$ cat config.mk
export PLATFORM = ihp-sg13g2
export DESIGN_NAME = icache_refill_ctrl
export DESIGN_NICKNAME = d
export VERILOG_FILES = /design/src/rtl/icache_refill_ctrl.sv
export SDC_FILE = /design/constraint.sdc
export NUM_CORES = 1
export LEC_CHECK = 0
export ABC_AREA = 1
export CAP_MARGIN = 15
export CORE_UTILIZATION = 49
export CTS_BUF_LIST = sg13g2_buf_8 sg13g2_buf_16
export DETAILED_ROUTE_END_ITERATION = 10
export DONT_BUFFER_PORTS = 1
export GPL_TIMING_DRIVEN = 0
export PLACE_DENSITY = 0.71
export SLEW_MARGIN = 15
export SYNTH_ARGS = -nofsm -noshare
export SYNTH_HDL_FRONTEND = slang
export SYNTH_SLANG_ARGS = --single-unit
$ cat constraint.sdc
create_clock -name clk_i -period 1.25 [get_ports clk_i]
set_input_delay 0.125 -clock clk_i [delete_from_list [all_inputs] [get_ports clk_i]]
set_output_delay 0.125 -clock clk_i [all_outputs]
set_load 0.005 [all_outputs]
$ cat src/rtl/icache_refill_ctrl.sv
// Instruction-cache line refill controller: takes one miss, issues a single burst
// read, streams the beats into the data array, then commits tag/valid.
module icache_refill_ctrl #(
  parameter int ADDR_WIDTH     = 32,
  parameter int LINE_SIZE      = 64,
  parameter int WAYS           = 4,
  parameter int MEM_DATA_WIDTH = 32,
  localparam int WW    = $clog2(WAYS),
  localparam int BEATS = LINE_SIZE * 8 / MEM_DATA_WIDTH,
  localparam int BW    = $clog2(BEATS)
) (
  input  logic                      clk_i,
  input  logic                      rst_i,
  input  logic                      miss_valid_i,
  output logic                      miss_ready_o,
  input  logic [ADDR_WIDTH-1:0]     miss_addr_i,
  input  logic [WW-1:0]             miss_way_i,
  input  logic                      flush_i,
  output logic                      mem_req_valid_o,
  input  logic                      mem_req_ready_i,
  output logic [ADDR_WIDTH-1:0]     mem_req_addr_o,
  output logic [7:0]                mem_req_len_o,
  input  logic                      mem_rvalid_i,
  output logic                      mem_rready_o,
  input  logic [MEM_DATA_WIDTH-1:0] mem_rdata_i,
  input  logic                      mem_rlast_i,
  input  logic                      mem_rerr_i,
  output logic                      fill_we_o,
  output logic [WW-1:0]             fill_way_o,
  output logic [ADDR_WIDTH-1:0]     fill_addr_o,
  output logic [BW-1:0]             fill_word_o,
  output logic [MEM_DATA_WIDTH-1:0] fill_data_o,
  output logic                      tag_we_o,
  output logic                      tag_valid_o,
  output logic                      refill_done_o,
  output logic                      refill_err_o,
  output logic                      busy_o
);

  localparam int OFFW = $clog2(LINE_SIZE);

  // IDLE: wait for miss | REQ: issue burst | RECV: drain beats | COMMIT: tag write
  typedef enum logic [1:0] {IDLE, REQ, RECV, COMMIT} state_t;

  state_t                state_q, state_d;
  logic [ADDR_WIDTH-1:0] addr_q, addr_d;
  logic [WW-1:0]         way_q, way_d;
  logic [BW-1:0]         cnt_q, cnt_d;
  logic                  err_q, err_d;
  logic                  abort_q, abort_d;
  logic                  last_beat;
  logic                  beat_acc;

  always_ff @(posedge clk_i) begin
    if (rst_i) begin
      state_q <= IDLE;
      addr_q  <= '0;
      way_q   <= '0;
      cnt_q   <= '0;
      err_q   <= 1'b0;
      abort_q <= 1'b0;
    end else begin
      state_q <= state_d;
      addr_q  <= addr_d;
      way_q   <= way_d;
      cnt_q   <= cnt_d;
      err_q   <= err_d;
      abort_q <= abort_d;
    end
  end

  assign last_beat = (cnt_q == BW'(BEATS - 1));
  assign beat_acc  = (state_q == RECV) && mem_rvalid_i;

  always_comb begin
    state_d         = state_q;
    addr_d          = addr_q;
    way_d           = way_q;
    cnt_d           = cnt_q;
    err_d           = err_q;
    abort_d         = abort_q;
    miss_ready_o    = 1'b0;
    mem_req_valid_o = 1'b0;
    mem_req_addr_o  = '0;
    mem_req_len_o   = '0;
    mem_rready_o    = 1'b0;
    fill_we_o       = 1'b0;
    fill_way_o      = '0;
    fill_addr_o     = '0;
    fill_word_o     = '0;
    fill_data_o     = '0;
    tag_we_o        = 1'b0;
    tag_valid_o     = 1'b0;
    refill_done_o   = 1'b0;
    refill_err_o    = 1'b0;
    busy_o          = (state_q != IDLE);

    unique case (state_q)
      IDLE: begin
        miss_ready_o = !flush_i;
        if (miss_valid_i && !flush_i) begin
          addr_d  = {miss_addr_i[ADDR_WIDTH-1:OFFW], {OFFW{1'b0}}};
          way_d   = miss_way_i;
          cnt_d   = '0;
          err_d   = 1'b0;
          abort_d = 1'b0;
          state_d = REQ;
        end
      end
      REQ: begin
        mem_req_valid_o = 1'b1;
        mem_req_addr_o  = addr_q;
        mem_req_len_o   = 8'(BEATS - 1);
        if (flush_i) abort_d = 1'b1;
        if (mem_req_ready_i) state_d = RECV;
      end
      RECV: begin
        mem_rready_o = 1'b1;
        if (flush_i) abort_d = 1'b1;
        if (beat_acc) begin
          // A flush arriving on this very beat already suppresses its write.
          fill_we_o   = !abort_q && !flush_i && !err_q && !mem_rerr_i;
          fill_word_o = cnt_q;
          fill_data_o = mem_rdata_i;
          fill_way_o  = way_q;
          fill_addr_o = addr_q;
          cnt_d       = cnt_q + BW'(1);
          if (mem_rerr_i || (mem_rlast_i != last_beat)) err_d = 1'b1;
          if (last_beat) state_d = COMMIT;
        end
      end
      COMMIT: begin
        tag_we_o      = 1'b1;
        tag_valid_o   = !(err_q || abort_q) && !flush_i;
        fill_way_o    = way_q;
        fill_addr_o   = addr_q;
        refill_done_o = !err_q;
        refill_err_o  = err_q;
        state_d       = IDLE;
      end
      default: state_d = IDLE;
    endcase
  end

endmodule

$ cat ihp-sg13g2_excerpts/config.mk
# Some lines of ihp-sg13g2/config.mk
# The design's config.mk overrides what is set with ?=.
export DONT_USE_CELLS += \
sg13g2_lgcp_1 \
sg13g2_sighold \
sg13g2_slgcp_1 \
sg13g2_dfrbp_2
export IO_PLACER_V ?= Metal2
export IO_PLACER_H ?= Metal3
export MIN_ROUTING_LAYER    ?= Metal2
export MAX_ROUTING_LAYER    ?= Metal5
$ cat ihp-sg13g2_excerpts/tech.lef
# Some lines of ihp-sg13g2/lef/sg13g2_tech.lef
LAYER Metal2
  TYPE ROUTING ;
  DIRECTION VERTICAL ;
  PITCH 0.48 ;
  WIDTH 0.20 ;
END Metal2
LAYER Metal3
  TYPE ROUTING ;
  DIRECTION HORIZONTAL ;
  PITCH 0.42 ;
  WIDTH 0.20 ;
END Metal3
LAYER Metal4
  TYPE ROUTING ;
  DIRECTION VERTICAL ;
  PITCH 0.48 ;
  WIDTH 0.20 ;
END Metal4
LAYER Metal5
  TYPE ROUTING ;
  DIRECTION HORIZONTAL ;
  PITCH 0.42 ;
  WIDTH 0.20 ;
END Metal5
# Some lines of ihp-sg13g2/lef/sg13g2_stdcell.lef
SITE CoreSite
  CLASS CORE ;
  SIZE 0.48 BY 3.78 ;
END CoreSite
$ cat ihp-sg13g2_excerpts/setRC.tcl
# Some lines of ihp-sg13g2/setRC.tcl
# Resistance in kohm and capacitance in pF, per um of wire. Final timing uses extracted values instead.
set_layer_rc -layer Metal2 -resistance 2.53519E-03 -capacitance 1.69121E-04
set_layer_rc -layer Metal3 -resistance 1.54329E-03 -capacitance 1.82832E-04
set_layer_rc -layer Metal4 -resistance 6.31424E-04 -capacitance 1.66454E-04
set_layer_rc -layer Metal5 -resistance 6.84051E-04 -capacitance 8.57431E-05
set_wire_rc -signal -resistance 2.07259E-03 -capacitance 1.73072E-04
set_wire_rc -clock -resistance 2.48603E-03 -capacitance 1.44812E-04
$ cat ihp-sg13g2_excerpts/cells.lib
/* Parts of the Liberty data used for synthesis and timing (excerpt, values as in the source). It
   holds, for a selection of cell families, the type with the most instances after synthesis of the
   first run. It also covers part of the worst setup path after layout of the first run. Delay
   tables are given for some arcs of that path, cut to the rows and columns near its slews and
   loads. Everything else is left out. */
/* ihp-sg13g2/lib/sg13g2_stdcell_typ_1p20V_25C.lib */
library (sg13g2_stdcell_typ_1p20V_25C) {
  delay_model : table_lookup;
  capacitive_load_unit (1,pf);
  leakage_power_unit : "1pW";
  time_unit : "1ns";
  voltage_unit : "1V";
  nom_temperature : 25;
  nom_voltage : 1.2;
  operating_conditions (sg13g2_stdcell_typ_1p20V_25C) {
    process : 1;
    temperature : 25;
    voltage : 1.2;
  }
  lu_table_template (TIMING_DELAY_7x7ds1) {
    variable_1 : input_net_transition;
    variable_2 : total_output_net_capacitance;
  }
  cell (sg13g2_a21oi_1) {
    area : 9.072;
    cell_leakage_power : 114.477;
    pin (Y) {
      direction : "output";
      function : "!((A1*A2)+B1)";
    }
    pin (A1) {
      direction : "input";
      capacitance : 0.00301392;
    }
    pin (A2) {
      direction : "input";
      capacitance : 0.00304949;
    }
    pin (B1) {
      direction : "input";
      capacitance : 0.00287829;
    }
  }
  cell (sg13g2_buf_2) {
    area : 9.072;
    pin (X) {
      direction : "output";
      function : "A";
      timing () {
        related_pin : "A";
        timing_sense : positive_unate;
        timing_type : combinational;
        cell_fall (TIMING_DELAY_7x7ds1) {
          index_1 ("0.0186, 0.0966, 0.174");
          index_2 ("0.001, 0.0468");
          values ( \
            "0.0610477, 0.122568", \
            "0.0973287, 0.160149", \
            "0.121182, 0.185907" \
          );
        }
      }
    }
    pin (A) {
      direction : "input";
      capacitance : 0.00261926;
    }
  }
  cell (sg13g2_dfrbpq_1) {
    area : 48.9888;
    cell_leakage_power : 510.516;
    pin (Q) {
      direction : "output";
      function : "IQ";
    }
    pin (CLK) {
      direction : "input";
      capacitance : 0.00276968;
    }
    pin (D) {
      direction : "input";
      capacitance : 0.00141962;
    }
    pin (RESET_B) {
      direction : "input";
      capacitance : 0.00508666;
    }
    ff (IQ,IQN) {
      clear : "RESET_B'";
      clocked_on : "CLK";
      next_state : "D";
    }
  }
  cell (sg13g2_dfrbpq_2) {
    area : 50.8032;
    pin (Q) {
      direction : "output";
      function : "IQ";
      timing () {
        related_pin : "CLK";
        timing_sense : non_unate;
        timing_type : rising_edge;
        cell_rise (TIMING_DELAY_7x7ds1) {
          index_1 ("0.0186, 0.0966");
          index_2 ("0.001, 0.0468");
          values ( \
            "0.167479, 0.239245", \
            "0.205028, 0.276785" \
          );
        }
      }
    }
    pin (CLK) {
      direction : "input";
      capacitance : 0.00277906;
    }
    pin (D) {
      direction : "input";
      capacitance : 0.00142328;
    }
    pin (RESET_B) {
      direction : "input";
      capacitance : 0.00513072;
    }
    ff (IQ,IQN) {
      clear : "RESET_B'";
      clocked_on : "CLK";
      next_state : "D";
    }
  }
  cell (sg13g2_inv_1) {
    area : 5.4432;
    cell_leakage_power : 63.0032;
    pin (Y) {
      direction : "output";
      function : "!(A)";
    }
    pin (A) {
      direction : "input";
      capacitance : 0.00286745;
    }
  }
  cell (sg13g2_inv_4) {
    area : 10.8864;
    pin (Y) {
      direction : "output";
      function : "!(A)";
      timing () {
        related_pin : "A";
        timing_sense : negative_unate;
        timing_type : combinational;
        cell_fall (TIMING_DELAY_7x7ds1) {
          index_1 ("0.0186, 0.0966");
          index_2 ("0.001, 0.0936, 0.156");
          values ( \
            "0.0162646, 0.0721143, 0.106943", \
            "0.0319803, 0.117677, 0.155566" \
          );
        }
      }
    }
    pin (A) {
      direction : "input";
      capacitance : 0.0112211;
    }
  }
  cell (sg13g2_nand2_2) {
    area : 10.8864;
    pin (Y) {
      direction : "output";
      function : "!(A*B)";
      timing () {
        related_pin : "A";
        timing_sense : negative_unate;
        timing_type : combinational;
        cell_fall (TIMING_DELAY_7x7ds1) {
          index_1 ("0.0966, 0.174");
          index_2 ("0.001, 0.0468");
          values ( \
            "0.0486642, 0.169885", \
            "0.0604594, 0.205843" \
          );
        }
      }
    }
    pin (A) {
      direction : "input";
      capacitance : 0.00559162;
    }
    pin (B) {
      direction : "input";
      capacitance : 0.00571313;
    }
  }
  cell (sg13g2_nor2_1) {
    area : 7.2576;
    cell_leakage_power : 82.9235;
    pin (Y) {
      direction : "output";
      function : "!(A+B)";
    }
    pin (A) {
      direction : "input";
      capacitance : 0.00304068;
    }
    pin (B) {
      direction : "input";
      capacitance : 0.00291906;
    }
  }
  cell (sg13g2_nor2_2) {
    area : 10.8864;
    pin (Y) {
      direction : "output";
      function : "!(A+B)";
      timing () {
        related_pin : "B";
        timing_sense : negative_unate;
        timing_type : combinational;
        cell_rise (TIMING_DELAY_7x7ds1) {
          index_1 ("0.0186, 0.0966, 0.174");
          index_2 ("0.001, 0.0234");
          values ( \
            "0.0310609, 0.0993172", \
            "0.0515849, 0.133242", \
            "0.062146, 0.161613" \
          );
        }
      }
    }
    pin (A) {
      direction : "input";
      capacitance : 0.00580332;
    }
    pin (B) {
      direction : "input";
      capacitance : 0.00560432;
    }
  }
  cell (sg13g2_o21ai_1) {
    area : 9.072;
    cell_leakage_power : 126.64;
    pin (Y) {
      direction : "output";
      function : "!((A1+A2)*B1)";
    }
    pin (A1) {
      direction : "input";
      capacitance : 0.00337155;
    }
    pin (A2) {
      direction : "input";
      capacitance : 0.0033406;
    }
    pin (B1) {
      direction : "input";
      capacitance : 0.00320963;
    }
  }
}
* Word level (Yosys, flattened, before mapping) *
Cells that the tools add are included.

word-level totals
  logic and storage cells = 74
  output and inout bits = 119
  input bits = 74
  register bits = 36

operators by class
  eq/ne operators = 11
  mux-type cells = 33
  add/subtract/negate cells = 1
  reduce and logical (&&, ||, !) cells = 23

operator list
  cell                 number
  $mux 32              4
  $pmux 32 s2          1
  $mux 4               5
  $mux 1               13
  $mux 2               5
  $ne 2x2->1 const B   4
  $pmux 2 s4           1
  $pmux 4 s2           1
  $reduce_and 4->1     2
  $logic_and 1x1->1    6
  $reduce_and 3->1     2
  $reduce_bool 2->1    3
  $logic_not 1->1      5
  $add 4x1->4 const B  1
  $eq 2x2->1 const B   2
  $eq 4x4->1 const B   1
  $ne 2x1->1 const B   2
  $pmux 1 s2           2
  $pmux 2 s2           1
  $eq 2x1->1 const B   1
  $logic_not 2->1      1
  $logic_or 1x1->1     2
  $reduce_and 2->1     1
  $reduce_or 2->1      1
  $ne 1x1->1           1

* Depth between registers and ports, before layout *
Gate-level depths: netlist of the first run.

  depth after elaboration = 6
  depth in mapped cells = 7
  depth with buffers taken out = 7

* Worst setup path before layout of the first run *
No wires, ideal clock.

  path kind = reg-to-output
  start point = register state_q[0]
  end point = output port fill_addr_o[22]
  data arrival time = 0.693 ns
  cell stages (with the launch flop) = 6
  data required time = 1.125 ns
  path buffers = 1
  path slack = 0.432 ns
  cells stage by stage = dfrbpq_1 > nand2_1 > inv_4 > nor2_2 > buf_8 > nor2_1

between the ends
  word-level cells in the longest chain between the ends = 4
  elaborated cells between the ends (all ways) = 5
  those cells by class = 2 x eq/ne; 2 x mux; 1 x reduce/logical

RTL lines
  element                   line    text
  start: declaration        45      state_t state_q, state_d;
  start signal: assignment  63      state_q <= state_d;
  $eq 2x2->1                73, 98
  $logic_and 1x1->1         73      assign beat_acc = (state_q == RECV) && mem_rvalid_i;
  $mux 32                   120     if (beat_acc) begin
  $pmux 32 s2 *             98      unique case (state_q)
  end: declaration          30      output logic [ADDR_WIDTH-1:0] fill_addr_o,

Mark *: on every way between the ends. The rest lies on a longest branch, timed or not.

* Worst setup path after layout of the first run *
  start point = register state_q[1]
  end point = output port fill_data_o[22]

between the ends
  word-level cells in the longest chain between the ends = 4

RTL lines
  element            line    text
  $eq 2x2->1 *       73, 98
  $logic_and 1x1->1  73
  $mux 32            120
  $mux 32 *          98
  end: declaration   32      output logic [MEM_DATA_WIDTH-1:0] fill_data_o,

Marked as above.

* The excerpt's cells in the synthesized netlist of the first run *
cells by type
  cell                           number  total area (µm²)
  nor2_1                         56      406.4
  inv_1                          38      206.8
  dfrbpq_1                       36      1,763.6
  a21oi_1                        33      299.4
  o21ai_1                        30      272.2
  nor2_2                         7       76.2
  buf_2                          4       36.3
  nand2_2                        3       32.7
  inv_4                          2       21.8
  types not in the excerpt (15)  97      892.7
  total                          306     4,008.0

* Cell delays on the worst setup path of the routed design of the first run *
Extracted parasitics: loads include the wires, and delays are computed at the effective capacitance, not at the whole load.

launch
  path kind = reg-to-output
  launch clock arrival = 0.1658 ns

arcs
  cell      pins      transitions   wire delay to the input (ns)  input transition (ns)  output load (pF)  arc delay (ns)  output arrival (ns)
  dfrbpq_2  CLK -> Q  rise -> rise  0.0000                        0.0262                 0.0217            0.2035          0.3693
  inv_4     A -> Y    rise -> fall  0.0002                        0.0561                 0.0131            0.0330          0.4024
  nor2_2    B -> Y    fall -> rise  0.0001                        0.0218                 0.0230            0.0995          0.5020
  nand2_2   A -> Y    rise -> fall  0.0001                        0.1100                 0.0161            0.0919          0.5941
  buf_4     A -> X    fall -> fall  0.0002                        0.0714                 0.0113            0.0949          0.6892
  buf_4     A -> X    fall -> fall  0.0000                        0.0253                 0.0294            0.0852          0.7744
  buf_2     A -> X    fall -> fall  0.0002                        0.0360                 0.0116            0.0834          0.8580
  buf_4     A -> X    fall -> fall  0.0001                        0.0304                 0.0508            0.1025          0.9606
  nor2b_2   A -> Y    fall -> rise  0.0001                        0.0523                 0.0123            0.0746          1.0353

end of the path
  data arrival time = 1.0355 ns
  data required time = 1.1250 ns
  path slack = 0.0895 ns

==> flow_summary_export.csv, run 1 <==
group,metric,value,unit
hold_path,hold_depth,1,
sta,slew_viol_final,0,
detailed_routing,drt-metal2-wl,5.237,mm
sta,fmax,861.7,MHz
power,power.density,594.8,mW/mm^2
sta,drv_fanout,0,
global_route,overflow,0,
power,power_frac_comb,0.143,
detailed_routing,drt-initial-drc-count,172,
setup_path,reg2reg_depth,8,
synth,postSynthAreaPerCell,13.10,sq um
die,ioPinCount,193,
cts,numClockSinks,36,
sta,rsz0062_at_grt,"no",
placed_design,gp_congestion,0.6909,
die,n_tap_cell,0,
global_route,use_metal3,0.1561,
detailed_routing,wl_metal4,95,um
cts,clkSlewWorstSetupHoldPaths,0.03,ns
setup_path,cp.required,1.12,ns
global_route,antenna_found_initial,0,
synth,yosysTopAreaCellShare,0.4400,
sta,setup_viol,0,
synth,syn_area,0.004008,sq mm
power,switchingPower,584.7,uW
hold_path,min_path_type,"primary input to flop",
sta,finalCritPeriodShare,0.9284,
die,die-area,0.01574,sq mm
die,die_h,125.4,um
layout,layout.nets,463,
synth,synth-seq-area-share,0.4400,
setup_path,path_max_fanout,8,
die,initial_core_util,0.5136,
sta,worst_pin_slew,0.2137,ns
sta,fin_hold_ws,0.009656,ns
setup_path,r2r_end,"addr_q[11]",
setup_path,reg2reg_slack,0.15,ns
power,p_int,2391,uW
cts,h-tree-depth,3,
detailed_routing,routed-via-count,1955,
global_route,top_usage_layer,"Metal2",
setup_path,critPathKind,"flop to primary output",
setup_path,critPathLaunchType,"flop",
layout,fin_util,0.6412,
cts,cts_hold_buffers,0,
setup_path,worstPathArrival,1.04,ns
power,p_leak,0.1976,uW
sta,fin_crit,1.160,ns
layout,fillers,430,
setup_path,r2r-start,"state_q[1]",
setup_path,cp-end-kind,"primary output",
cts,numCtsBuffers,9,
detailed_routing,drt-total-wl,10.65,mm
job,cap_viol_max_count,0,
power,vdd_drop_max,4.838,mV
detailed_routing,dr_wl_metal3,5.315,mm
global_route,use_metal4,0,
die,core,0.007804,sq mm
synth,ys_ff_latch,36,
global_route,grt_use_total,0.09073,
sta,hold_viol_final,0,
detailed_routing,drt_pass1_iterations,4,
layout,antenna_cells,0,
die,chipWidth,125.4,um
sta,slew_headroom,0.9148,
hold_path,hp-start,"rst_i",
global_route,grt_max_degree,11,
hold_path,whs_endpoint,"state_q[0]",
power,pwr-share-clk,0.287,
detailed_routing,ant_nets,0,
detailed_routing,drc,0,
power,p_seq_frac,0.571,
power,switching_share,0.1965,
placed_design,post-dp-hpwl,8.999,mm
cts,cts_root_buffer,"buf_8",
placed_design,io_buffers,0,
global_route,grt_use_metal2,0.2133,
synth,yosysWarnings,1,
detailed_routing,wl_per_cell,27.24,um
layout,drive_above_1_share,0.2148,
layout,syn_to_final_growth,24.85,%
outcome,run_status,"complete, no violations",
synth,yosys-top-cells-area,"dfrbpq_1 (44%), nor2_1 (10%), nor2b_1 (7.9%), a21oi_1 (7.5%), o21ai_1 (6.8%)",
synth,yosysUniqueCellTypes,24,
synth,yosysTopAreaCell,"dfrbpq_1",
die,row_count,23,
sta,fin_skew,0.001497,ns
cts,clk_latency,0.17,ns
cts,cts_tree,"done",
synth,synth_cells,306,
detailed_routing,via_per_inst,5.000,
global_route,grt_pass1_vias,2112,
cts,cts_buffer_depth,2,
global_route,grt_pass1_wl,15.34,mm
power groups by stage:
stage | registers, uW | clock network (uW) | logic, uW
floorplan | 1700 | 0 | 273
global placement | 1710 | 0 | 340
detailed placement | 1710 | 0 | 364
CTS | 1700 | 870 | 389
global route | 1700 | 921 | 477
finish | 1700 | 853 | 425
cells by family after synthesis:
kind of cell	share of synthesized area
AOI/OAI and AO/OA	0.1426
DFF	0.4400
other	0.003622
and+or+nand+nor	0.2626
buffers and inverters	0.1512
critical path, stage by stage (launching register included):
cell and delay, ns:
dfrbpq_2 0.20, inv_4 0.03, nor2_2 0.10, nand2_2 0.09, buf_4 0.09, buf_4 0.09
buf_2 0.08, buf_4 0.10, nor2b_2 0.07
worst max path at each step:
| stage | start | depth (start not counted) | end | slack [ns] |
|---|---|---|---|---|
| 3_3_place_gp | state_q[0] | 6 | fill_way_o[0] | 0.21 |
| 6_report | state_q[1] | 8 | fill_data_o[22] | 0.09 |
| 2_1_floorplan | state_q[0] | 5 | fill_addr_o[22] | 0.43 |
| 3_5_place_dp | state_q[0] | 8 | fill_way_o[0] | -0.08 |
| 4_1_cts | state_q[1] | 8 | fill_data_o[14] | -0.006 |
| 5_1_grt | state_q[1] | 8 | fill_data_o[20] | 0.02 |
Yosys cell counts:
library cell,instances
buf_1,25
inv_2,1
nand2b_1,3
buf_8,4
nor4_1,1
nor2b_2,1
nor2b_1,35
nor2_2,7
nand4_1,1
a21oi_1,33
nor3_1,5
o21ai_1,30
inv_4,2
nand2_2,3
nand3_1,1
or2_1,1
inv_1,38
buf_2,4
dfrbpq_1,36
tielo,1
nor2_1,56
tiehi,1
nand2_1,13
buf_4,4
layout make-up:
type | instances | area [sq um] | share of cell area
inverter | 41 | 235.9 | 0.04714
buffer | 37 | 370.1 | 0.07397
clock buffer | 9 | 212.3 | 0.04242
multi-input combinational | 190 | 1758 | 0.3513
clock inverter | 4 | 21.77 | 0.004351
sequential | 36 | 1767 | 0.3532
tie | 52 | 377.4 | 0.07542
timing repair buffer | 22 | 261.3 | 0.05221
layout by cell type, fill, tap and decap left out:
master     n
nor2_2    22
buf_4      6
inv_4      2
inv_1     42
buf_1     37
nor2_1    41
buf_2      7
nor4_1     1
nand2_1   13
buf_8     18
nand2_2    3
or2_1      1
nor2b_2   23
dfrbpq_1  34
dfrbpq_2   2
o21ai_1   30
nand3_1    1
nor2b_1   13
a21oi_1   33
nand4_1    1
tielo     16
nor3_1     5
tiehi     36
inv_2      1
nand2b_1   3
state kept, by name (all words and copies together), names as in the netlist:
name	cells
state_q	2
way_q	2
cnt_q	4
abort_q	1
addr_q	26
err_q	1
timing repair:
item                                    CTS  global route
endpoints found under the hold margin     0             0
setup buffers                             1             2
endpoints found under the setup margin   40            71
gates resized for setup                  26            35
pin swaps                                 2             5
per-layer routing:
metal	share of wire	vias up
Metal4	0.0089	2
Metal5	0.00038	-
Metal3	0.50	19
Metal1	-	1074
Metal2	0.49	860
through the flow:
step	setup WS, ns	total power, uW	setup TNS [ns]	cell area [sq um]	std cells
6_report	0.08953	2976	0	5004	391
5_1_grt	0.01604	3100	0	5004	391
4_1_cts	-0.006148	2956	-0.02629	4828	387
2_1_floorplan	0.4317	1978	0	4371	356
3_3_place_gp	0.2144	2047	0	4371	356
3_5_place_dp	-0.07808	2074	-0.8523	4494	373
No activity file was read; power rests on OpenSTA's default activity.
==> inputs of run 2 (changes only) <==
==> constraint.sdc (replaced) <==
create_clock -name clk_i -period 1.25 [get_ports clk_i]
set_input_delay 0.1875 -clock clk_i [delete_from_list [all_inputs] [get_ports clk_i]]
set_output_delay 0.1875 -clock clk_i [all_outputs]
set_load 0.005 [all_outputs]
==> run 2 against run 1 <==
Compared with the run above:
- the run now ends with negative setup slack unresolved
- critical endpoint is now fill_addr_o[19]
- maximum frequency shrank 7.4%
- first-iteration DRC count shrank 8.1%
- clock power is essentially flat
- via count grew 1.8%
- highest routed layer is now Metal4
- non-clock buffer count grew 5
==> flow_summary_export.csv, run 2 (same netlist as run 1, synthesis figures left out) <==
group,metric,value,unit
sta,drv_fanout,0,
outcome,violations,"negative setup slack",
sta,setup_viol,1,
sta,slew_viol_final,0,
setup_path,path_cells,"inv_4 > nor2_2 > nand2_2 > buf_2 > inv_4 > nor2_2 > buf_8 > buf_16 > buf_16 > nor2_2",
setup_path,reg2reg_depth,8,
setup_path,path_max_fanout,8,
global_route,grt_max_degree,11,
layout,drive_above_1_share,0.2399,
setup_path,worstPathArrival,1.07,ns
detailed_routing,wl_per_cell,27.64,um
detailed_routing,routed-via-count,1991,
sta,fin_skew,0.001739,ns
die,chipWidth,125.4,um
global_route,grt_use_total,0.09230,
global_route,overflow,0,
cts,clkSlewWorstSetupHoldPaths,0.03,ns
placed_design,post-dp-hpwl,8.999,mm
outcome,run_status,"finished, violations left",
detailed_routing,via_per_inst,5.028,
power,design_power_total,3022,uW
cts,numClockSinks,36,
setup_path,r2r-start,"state_q[1]",
layout,antenna_cells,0,
global_route,antenna_found_initial,0,
sta,hold_viol_final,0,
cts,cts_tree,"done",
setup_path,critPathKind,"flop to primary output",
layout,mostFrequentLayoutCell,"inv_1",
power,power.density,582.1,mW/mm^2
layout,largestRegisters,"addr_q (26), cnt_q (4)",
layout,largest_reg_flops,26,
setup_path,critical_path.max_stage_delay,0.20,ns
placed_design,gp_congestion,0.6909,
setup_path,cp_top_family,"buffers and inverters",
detailed_routing,ant_nets,0,
sta,worst_pin_slew,0.2137,ns
die,core,0.007804,sq mm
sta,fmax,797.8,MHz
layout,layout.nets,468,
setup_path,reg2reg_slack,0.14,ns
die,row_count,23,
cts,cts_buffer_depth,2,
cts,numCtsBuffers,9,
setup_path,cp_num_cells,10,
detailed_routing,drt_pass1_iterations,4,
die,die-area,0.01574,sq mm
setup_path,path_common_cell,"nor2_2",
setup_path,crit_slowest_cell,"dfrbpq_2",
setup_path,r2r_end,"addr_q[11]",
placed_design,io_buffers,0,
sta,setup_ws,-0.003401,ns
cts,cts_root_buffer,"buf_8",
job,cap_viol_max_count,0,
setup_path,cp.required,1.06,ns
sta,fin_crit,1.253,ns
power,vdd_drop_max,4.734,mV
die,n_tap_cell,0,
setup_path,cp-end-kind,"primary output",
setup_path,crit_path_end,"fill_addr_o[19]",
die,ioPinCount,193,
layout,syn_to_final_growth,29.52,%
detailed_routing,drt-initial-drc-count,158,
global_route,grt_pass1_wl,15.55,mm
setup_path,startpoint,"state_q[1]",
sta,slew_headroom,0.9148,
layout,mostFrequentLayoutCells,"inv_1 (42), buf_1 (38), tiehi (36), nor2_1 (34), dfrbpq_1 (34)",
cts,h-tree-depth,3,
sta,rsz0062_at_grt,"yes",
sta,finalCritPeriodShare,1.003,
layout,regMostFlops,"addr_q",
setup_path,crit_buf_inv,6,
cts,clk_latency,0.17,ns
sta,fin_hold_ws,0.07184,ns
setup_path,critPathLaunchType,"flop",
detailed_routing,drt-total-wl,10.95,mm
hold_path,min_path_type,"primary input to flop",
detailed_routing,drc,0,
power,p_leak,0.1908,uW
global_route,grt_pass1_vias,2109,
die,initial_core_util,0.5136,
die,die_h,125.4,um
run 2: changes by cell type in the layout (fill, tap and decap cells not counted):
cell / previous run / this run
nor2_2: 22 / 29
buf_4: 6 / 7
nor2_1: 41 / 34
buf_1: 37 / 38
inv_2: 1 / 0
inv_4: 2 / 3
buf_16: 0 / 3
run 2: cell type report:
class | instances | area, sq um
Buffer | 37 | 420.9
Clock buffer | 9 | 212.3
Clock inverter | 4 | 21.77
Fill cell | 415 | 2613
Inverter | 41 | 239.5
Multi-Input combinational cell | 190 | 1784
Sequential cell | 36 | 1767
Tie cell | 52 | 377.4
Timing Repair Buffer | 27 | 368.3
run 2: metal layers:
layer | vias up | global-route usage | routed length (um)
Metal1 | 1080 | - | -
Metal2 | 882 | 0.2193 | 5355
Metal3 | 29 | 0.1570 | 5403
Metal4 | 0 | 0 | 189
Metal5 | - | 0 | 0
run 2: worst min path at each step:
stage                      from          to  slack [ns]  cells past startpoint
after floorplan           rst_i  state_q[0]        0.24                      1
after global placement    rst_i  state_q[0]        0.24                      1
after detailed placement  rst_i  state_q[0]        0.25                      1
after CTS                 rst_i  state_q[0]        0.07                      1
after global routing      rst_i  state_q[0]        0.07                      1
final                     rst_i  state_q[0]        0.07                      1
run 2: power breakdown:
| group | internal, uW | switching (uW) |
|---|---|---|
| Sequential | 1680 | 20.1 |
| Combinational | 209 | 263 |
| Clock | 537 | 314 |
| Total | 2420 | 597 |
run 2: stage by stage:
stage / std cells / area [sq um] / setup slack (ns) / setup TNS (ns) / utilization
detailed placement: 373 / 4494 / -0.1406 / -1.852 / 0.5759
CTS: 388 / 4919 / 0.0008488 / 0 / 0.6303
floorplan: 356 / 4371 / 0.3692 / 0 / -
global placement: 356 / 4371 / 0.1519 / 0 / 0.5601
global route: 396 / 5191 / -0.08437 / -1.767 / 0.6652
finish: 396 / 5191 / -0.003401 / -0.003401 / 0.6652
run 2: worst reg2reg max path, delay by kind of cell (launching register included):
kind	cells	stage delay [ns]
and+or+nand+nor	2	0.17
DFF	1	0.20
buffers and inverters	4	0.47
AOI/OAI and AO/OA	2	0.16
run 2: what timing repair did:
item                                    4_1_cts  5_1_grt
endpoints found under the setup margin       72       64
pin swaps                                     4        6
hold buffers                                  0        0
setup buffers                                 2        6
gates resized for setup                      39       41
==> inputs of run 3 (changes only) <==
CORE_MARGIN = 20   (was unset)
SKIP_LAST_GASP = 1   (was unset)
==> run 3 against run 2 <==
Compared with the run above:
- the flow still finishes with violations (negative setup slack)
- setup slack improved by 0.0034 ns
- register-to-register slack got worse by 0.04 ns
- maximum frequency rose by 0.27%
- global-route usage fell by 0.37 points
- power fell by 0.31%
- cell area fell by 1.4%
- final cell count rose by 0.25%
- via count fell by 0.60%
- combinational power fell by 2%
- sequential share of layout area rose by 0.49 points
- critical path depth did not move
- worst hold slack improved by 0.0011 ns
- critical path type unchanged
- largest cell class is now registers
- highest routed layer unchanged
==> flow_summary_export.csv, run 3 (same netlist as run 1, synthesis figures left out) <==
group,metric,value,unit
setup_path,critPathLaunchType,"flop",
detailed_routing,wl_metal4,73,um
cts,numClockSinks,36,
layout,largestRegisters,"addr_q (26), cnt_q (4)",
power,power.density,588.8,mW/mm^2
die,row_count,23,
setup_path,worstPathArrival,1.06,ns
sta,finalCritPeriodShare,1.000,
job,cap_viol_max_count,0,
cts,numCtsBuffers,9,
power,vdd_drop_max,4.469,mV
outcome,violations,"negative setup slack",
sta,setup_ws,-0.00001898,ns
sta,drv_fanout,0,
detailed_routing,drt-metal2-wl,5.775,mm
sta,hold_viol_final,0,
global_route,antenna_found_initial,0,
global_route,grt_max_degree,11,
power,design_power_total,3012,uW
sta,fin_crit,1.250,ns
cts,cts_tree,"done",
sta,fmax,800.0,MHz
die,core,0.007845,sq mm
cts,cts_root_buffer,"buf_8",
setup_path,cp-end-kind,"primary output",
cts,clk_latency,0.17,ns
setup_path,reg2reg_depth,9,
setup_path,r2r-start,"state_q[1]",
setup_path,reg2reg_slack,0.10,ns
placed_design,gp_congestion,0.7055,
sta,worst_pin_slew,0.2989,ns
setup_path,r2r_end,"addr_q[12]",
sta,fin_tns_setup,-0.00001898,ns
die,initial_core_util,0.5109,
sta,fin_skew,0.001645,ns
die,ioPinCount,193,
layout,mostFrequentLayoutCell,"inv_1",
cts,clkSlewWorstSetupHoldPaths,0.03,ns
detailed_routing,drt-initial-drc-count,83,
detailed_routing,via_per_inst,4.985,
cts,h-tree-depth,3,
setup_path,path_max_fanout,8,
layout,regMostFlops,"addr_q",
detailed_routing,drc,0,
placed_design,post-dp-hpwl,9.816,mm
die,chipWidth,130.4,um
global_route,grt_pass1_wl,16.15,mm
die,n_tap_cell,0,
layout,largest_reg_flops,26,
layout,drive_above_1_share,0.2191,
hold_path,whs_endpoint,"state_q[0]",
detailed_routing,drt_pass1_iterations,4,
setup_path,cp.required,1.06,ns
detailed_routing,routed-via-count,1979,
detailed_routing,drt-total-wl,11.63,mm
global_route,grt_use_total,0.08859,
sta,rsz0062_at_grt,"yes",
sta,slew_viol_final,0,
hold_path,hold_depth,1,
detailed_routing,topRoutingLayerUsed,"Metal4",
die,die_h,130.4,um
setup_path,critPathKind,"flop to primary output",
layout,mostFrequentLayoutCells,"inv_1 (42), buf_1 (41), nor2_1 (37), tiehi (36), dfrbpq_1 (34)",
layout,antenna_cells,0,
layout,fin_util,0.6522,
cts,cts_buffer_depth,2,
global_route,grt_pass1_vias,2063,
layout,syn_to_final_growth,27.66,%
hold_path,min_path_type,"primary input to flop",
die,die-area,0.01701,sq mm
power,p_leak,0.1961,uW
detailed_routing,ant_nets,0,
placed_design,io_buffers,0,
sta,setup_viol,1,
layout,layout.nets,469,
detailed_routing,dr_wl_metal3,5.782,mm
outcome,run_status,"finished, violations left",
global_route,overflow,0,
detailed_routing,wl_per_cell,29.30,um
hold_path,hp-start,"rst_i",
sta,slew_headroom,0.8808,
## run 3: cell count changes in the layout (fill, tap and decap cells not counted)
cell / before / now
nor2b_2: 23 / 20
buf_2: 7 / 8
buf_1: 38 / 41
inv_4: 3 / 2
buf_8: 18 / 14
nor2b_1: 13 / 16
nor2_2: 29 / 26
inv_2: 0 / 1
buf_4: 7 / 8
nor2_1: 34 / 37
## run 3: final cells by class
type                       instances  area [sq um]
tie                               52         377.4
fill                             422          2729
sequential                        36          1767
clock buffer                       9         212.3
multi-input combinational        190          1762
timing repair buffer              28         337.5
inverter                          41         235.9
buffer                            37         402.8
clock inverter                     4         21.77
## run 3: worst max-delay path by stage
stage,endpoint,depth (start not counted),startpoint,slack [ns]
final,fill_addr_o[19],10,state_q[1],-0.00002
after global routing,fill_addr_o[15],10,state_q[1],-0.07
after CTS,fill_addr_o[15],9,state_q[1],0.001
after detailed placement,fill_addr_o[26],9,state_q[1],-0.12
after global placement,fill_addr_o[15],6,state_q[0],0.20
after floorplan,fill_addr_o[22],5,state_q[0],0.37
## run 3: worst max-delay path, cell delays in order (launching register included)
cell and delay [ns]:
dfrbpq_2 0.19, inv_4 0.03, nor2_2 0.10, nand2_2 0.10, buf_1 0.09, inv_2 0.04
nor2_2 0.04, buf_8 0.09, buf_16 0.07, buf_16 0.07, nor2_2 0.07
## run 3: stage by stage
| step | std cells | setup WS [ns] | hold slack, ns | cell area [sq um] |
|---|---|---|---|---|
| after floorplan | 356 | 0.3692 | 0.2402 | 4371 |
| after global placement | 356 | 0.2002 | 0.2452 | 4371 |
| after detailed placement | 372 | -0.1224 | 0.2482 | 4487 |
| after CTS | 389 | 0.001123 | 0.06858 | 4864 |
| after global routing | 397 | -0.06977 | 0.07370 | 5117 |
| final | 397 | -0.00001898 | 0.07294 | 5117 |
## run 3: routing by layer
| metal | GRT usage | up-vias |
|---|---|---|
| Metal1 | - | 1086 |
| Metal5 | 0 | - |
| Metal3 | 0.1535 | 18 |
| Metal2 | 0.2069 | 875 |
| Metal4 | 0 | 0 |
## run 3: timing repair
| action | 4_1_cts | 5_1_grt |
|---|---|---|
| endpoints found under the setup margin | 63 | 71 |
| gates resized for setup | 28 | 39 |
| endpoints found under the hold margin | 0 | 0 |
| hold buffers | 0 | 0 |
| setup buffers | 4 | 5 |
| pin swaps | 4 | 5 |
## run 3: report_power, final
part | switching, uW | total, uW | internal [uW]
sequential | 19.5 | 1700 | 1680
clock | 316 | 853 | 537
combinational | 266 | 462 | 196
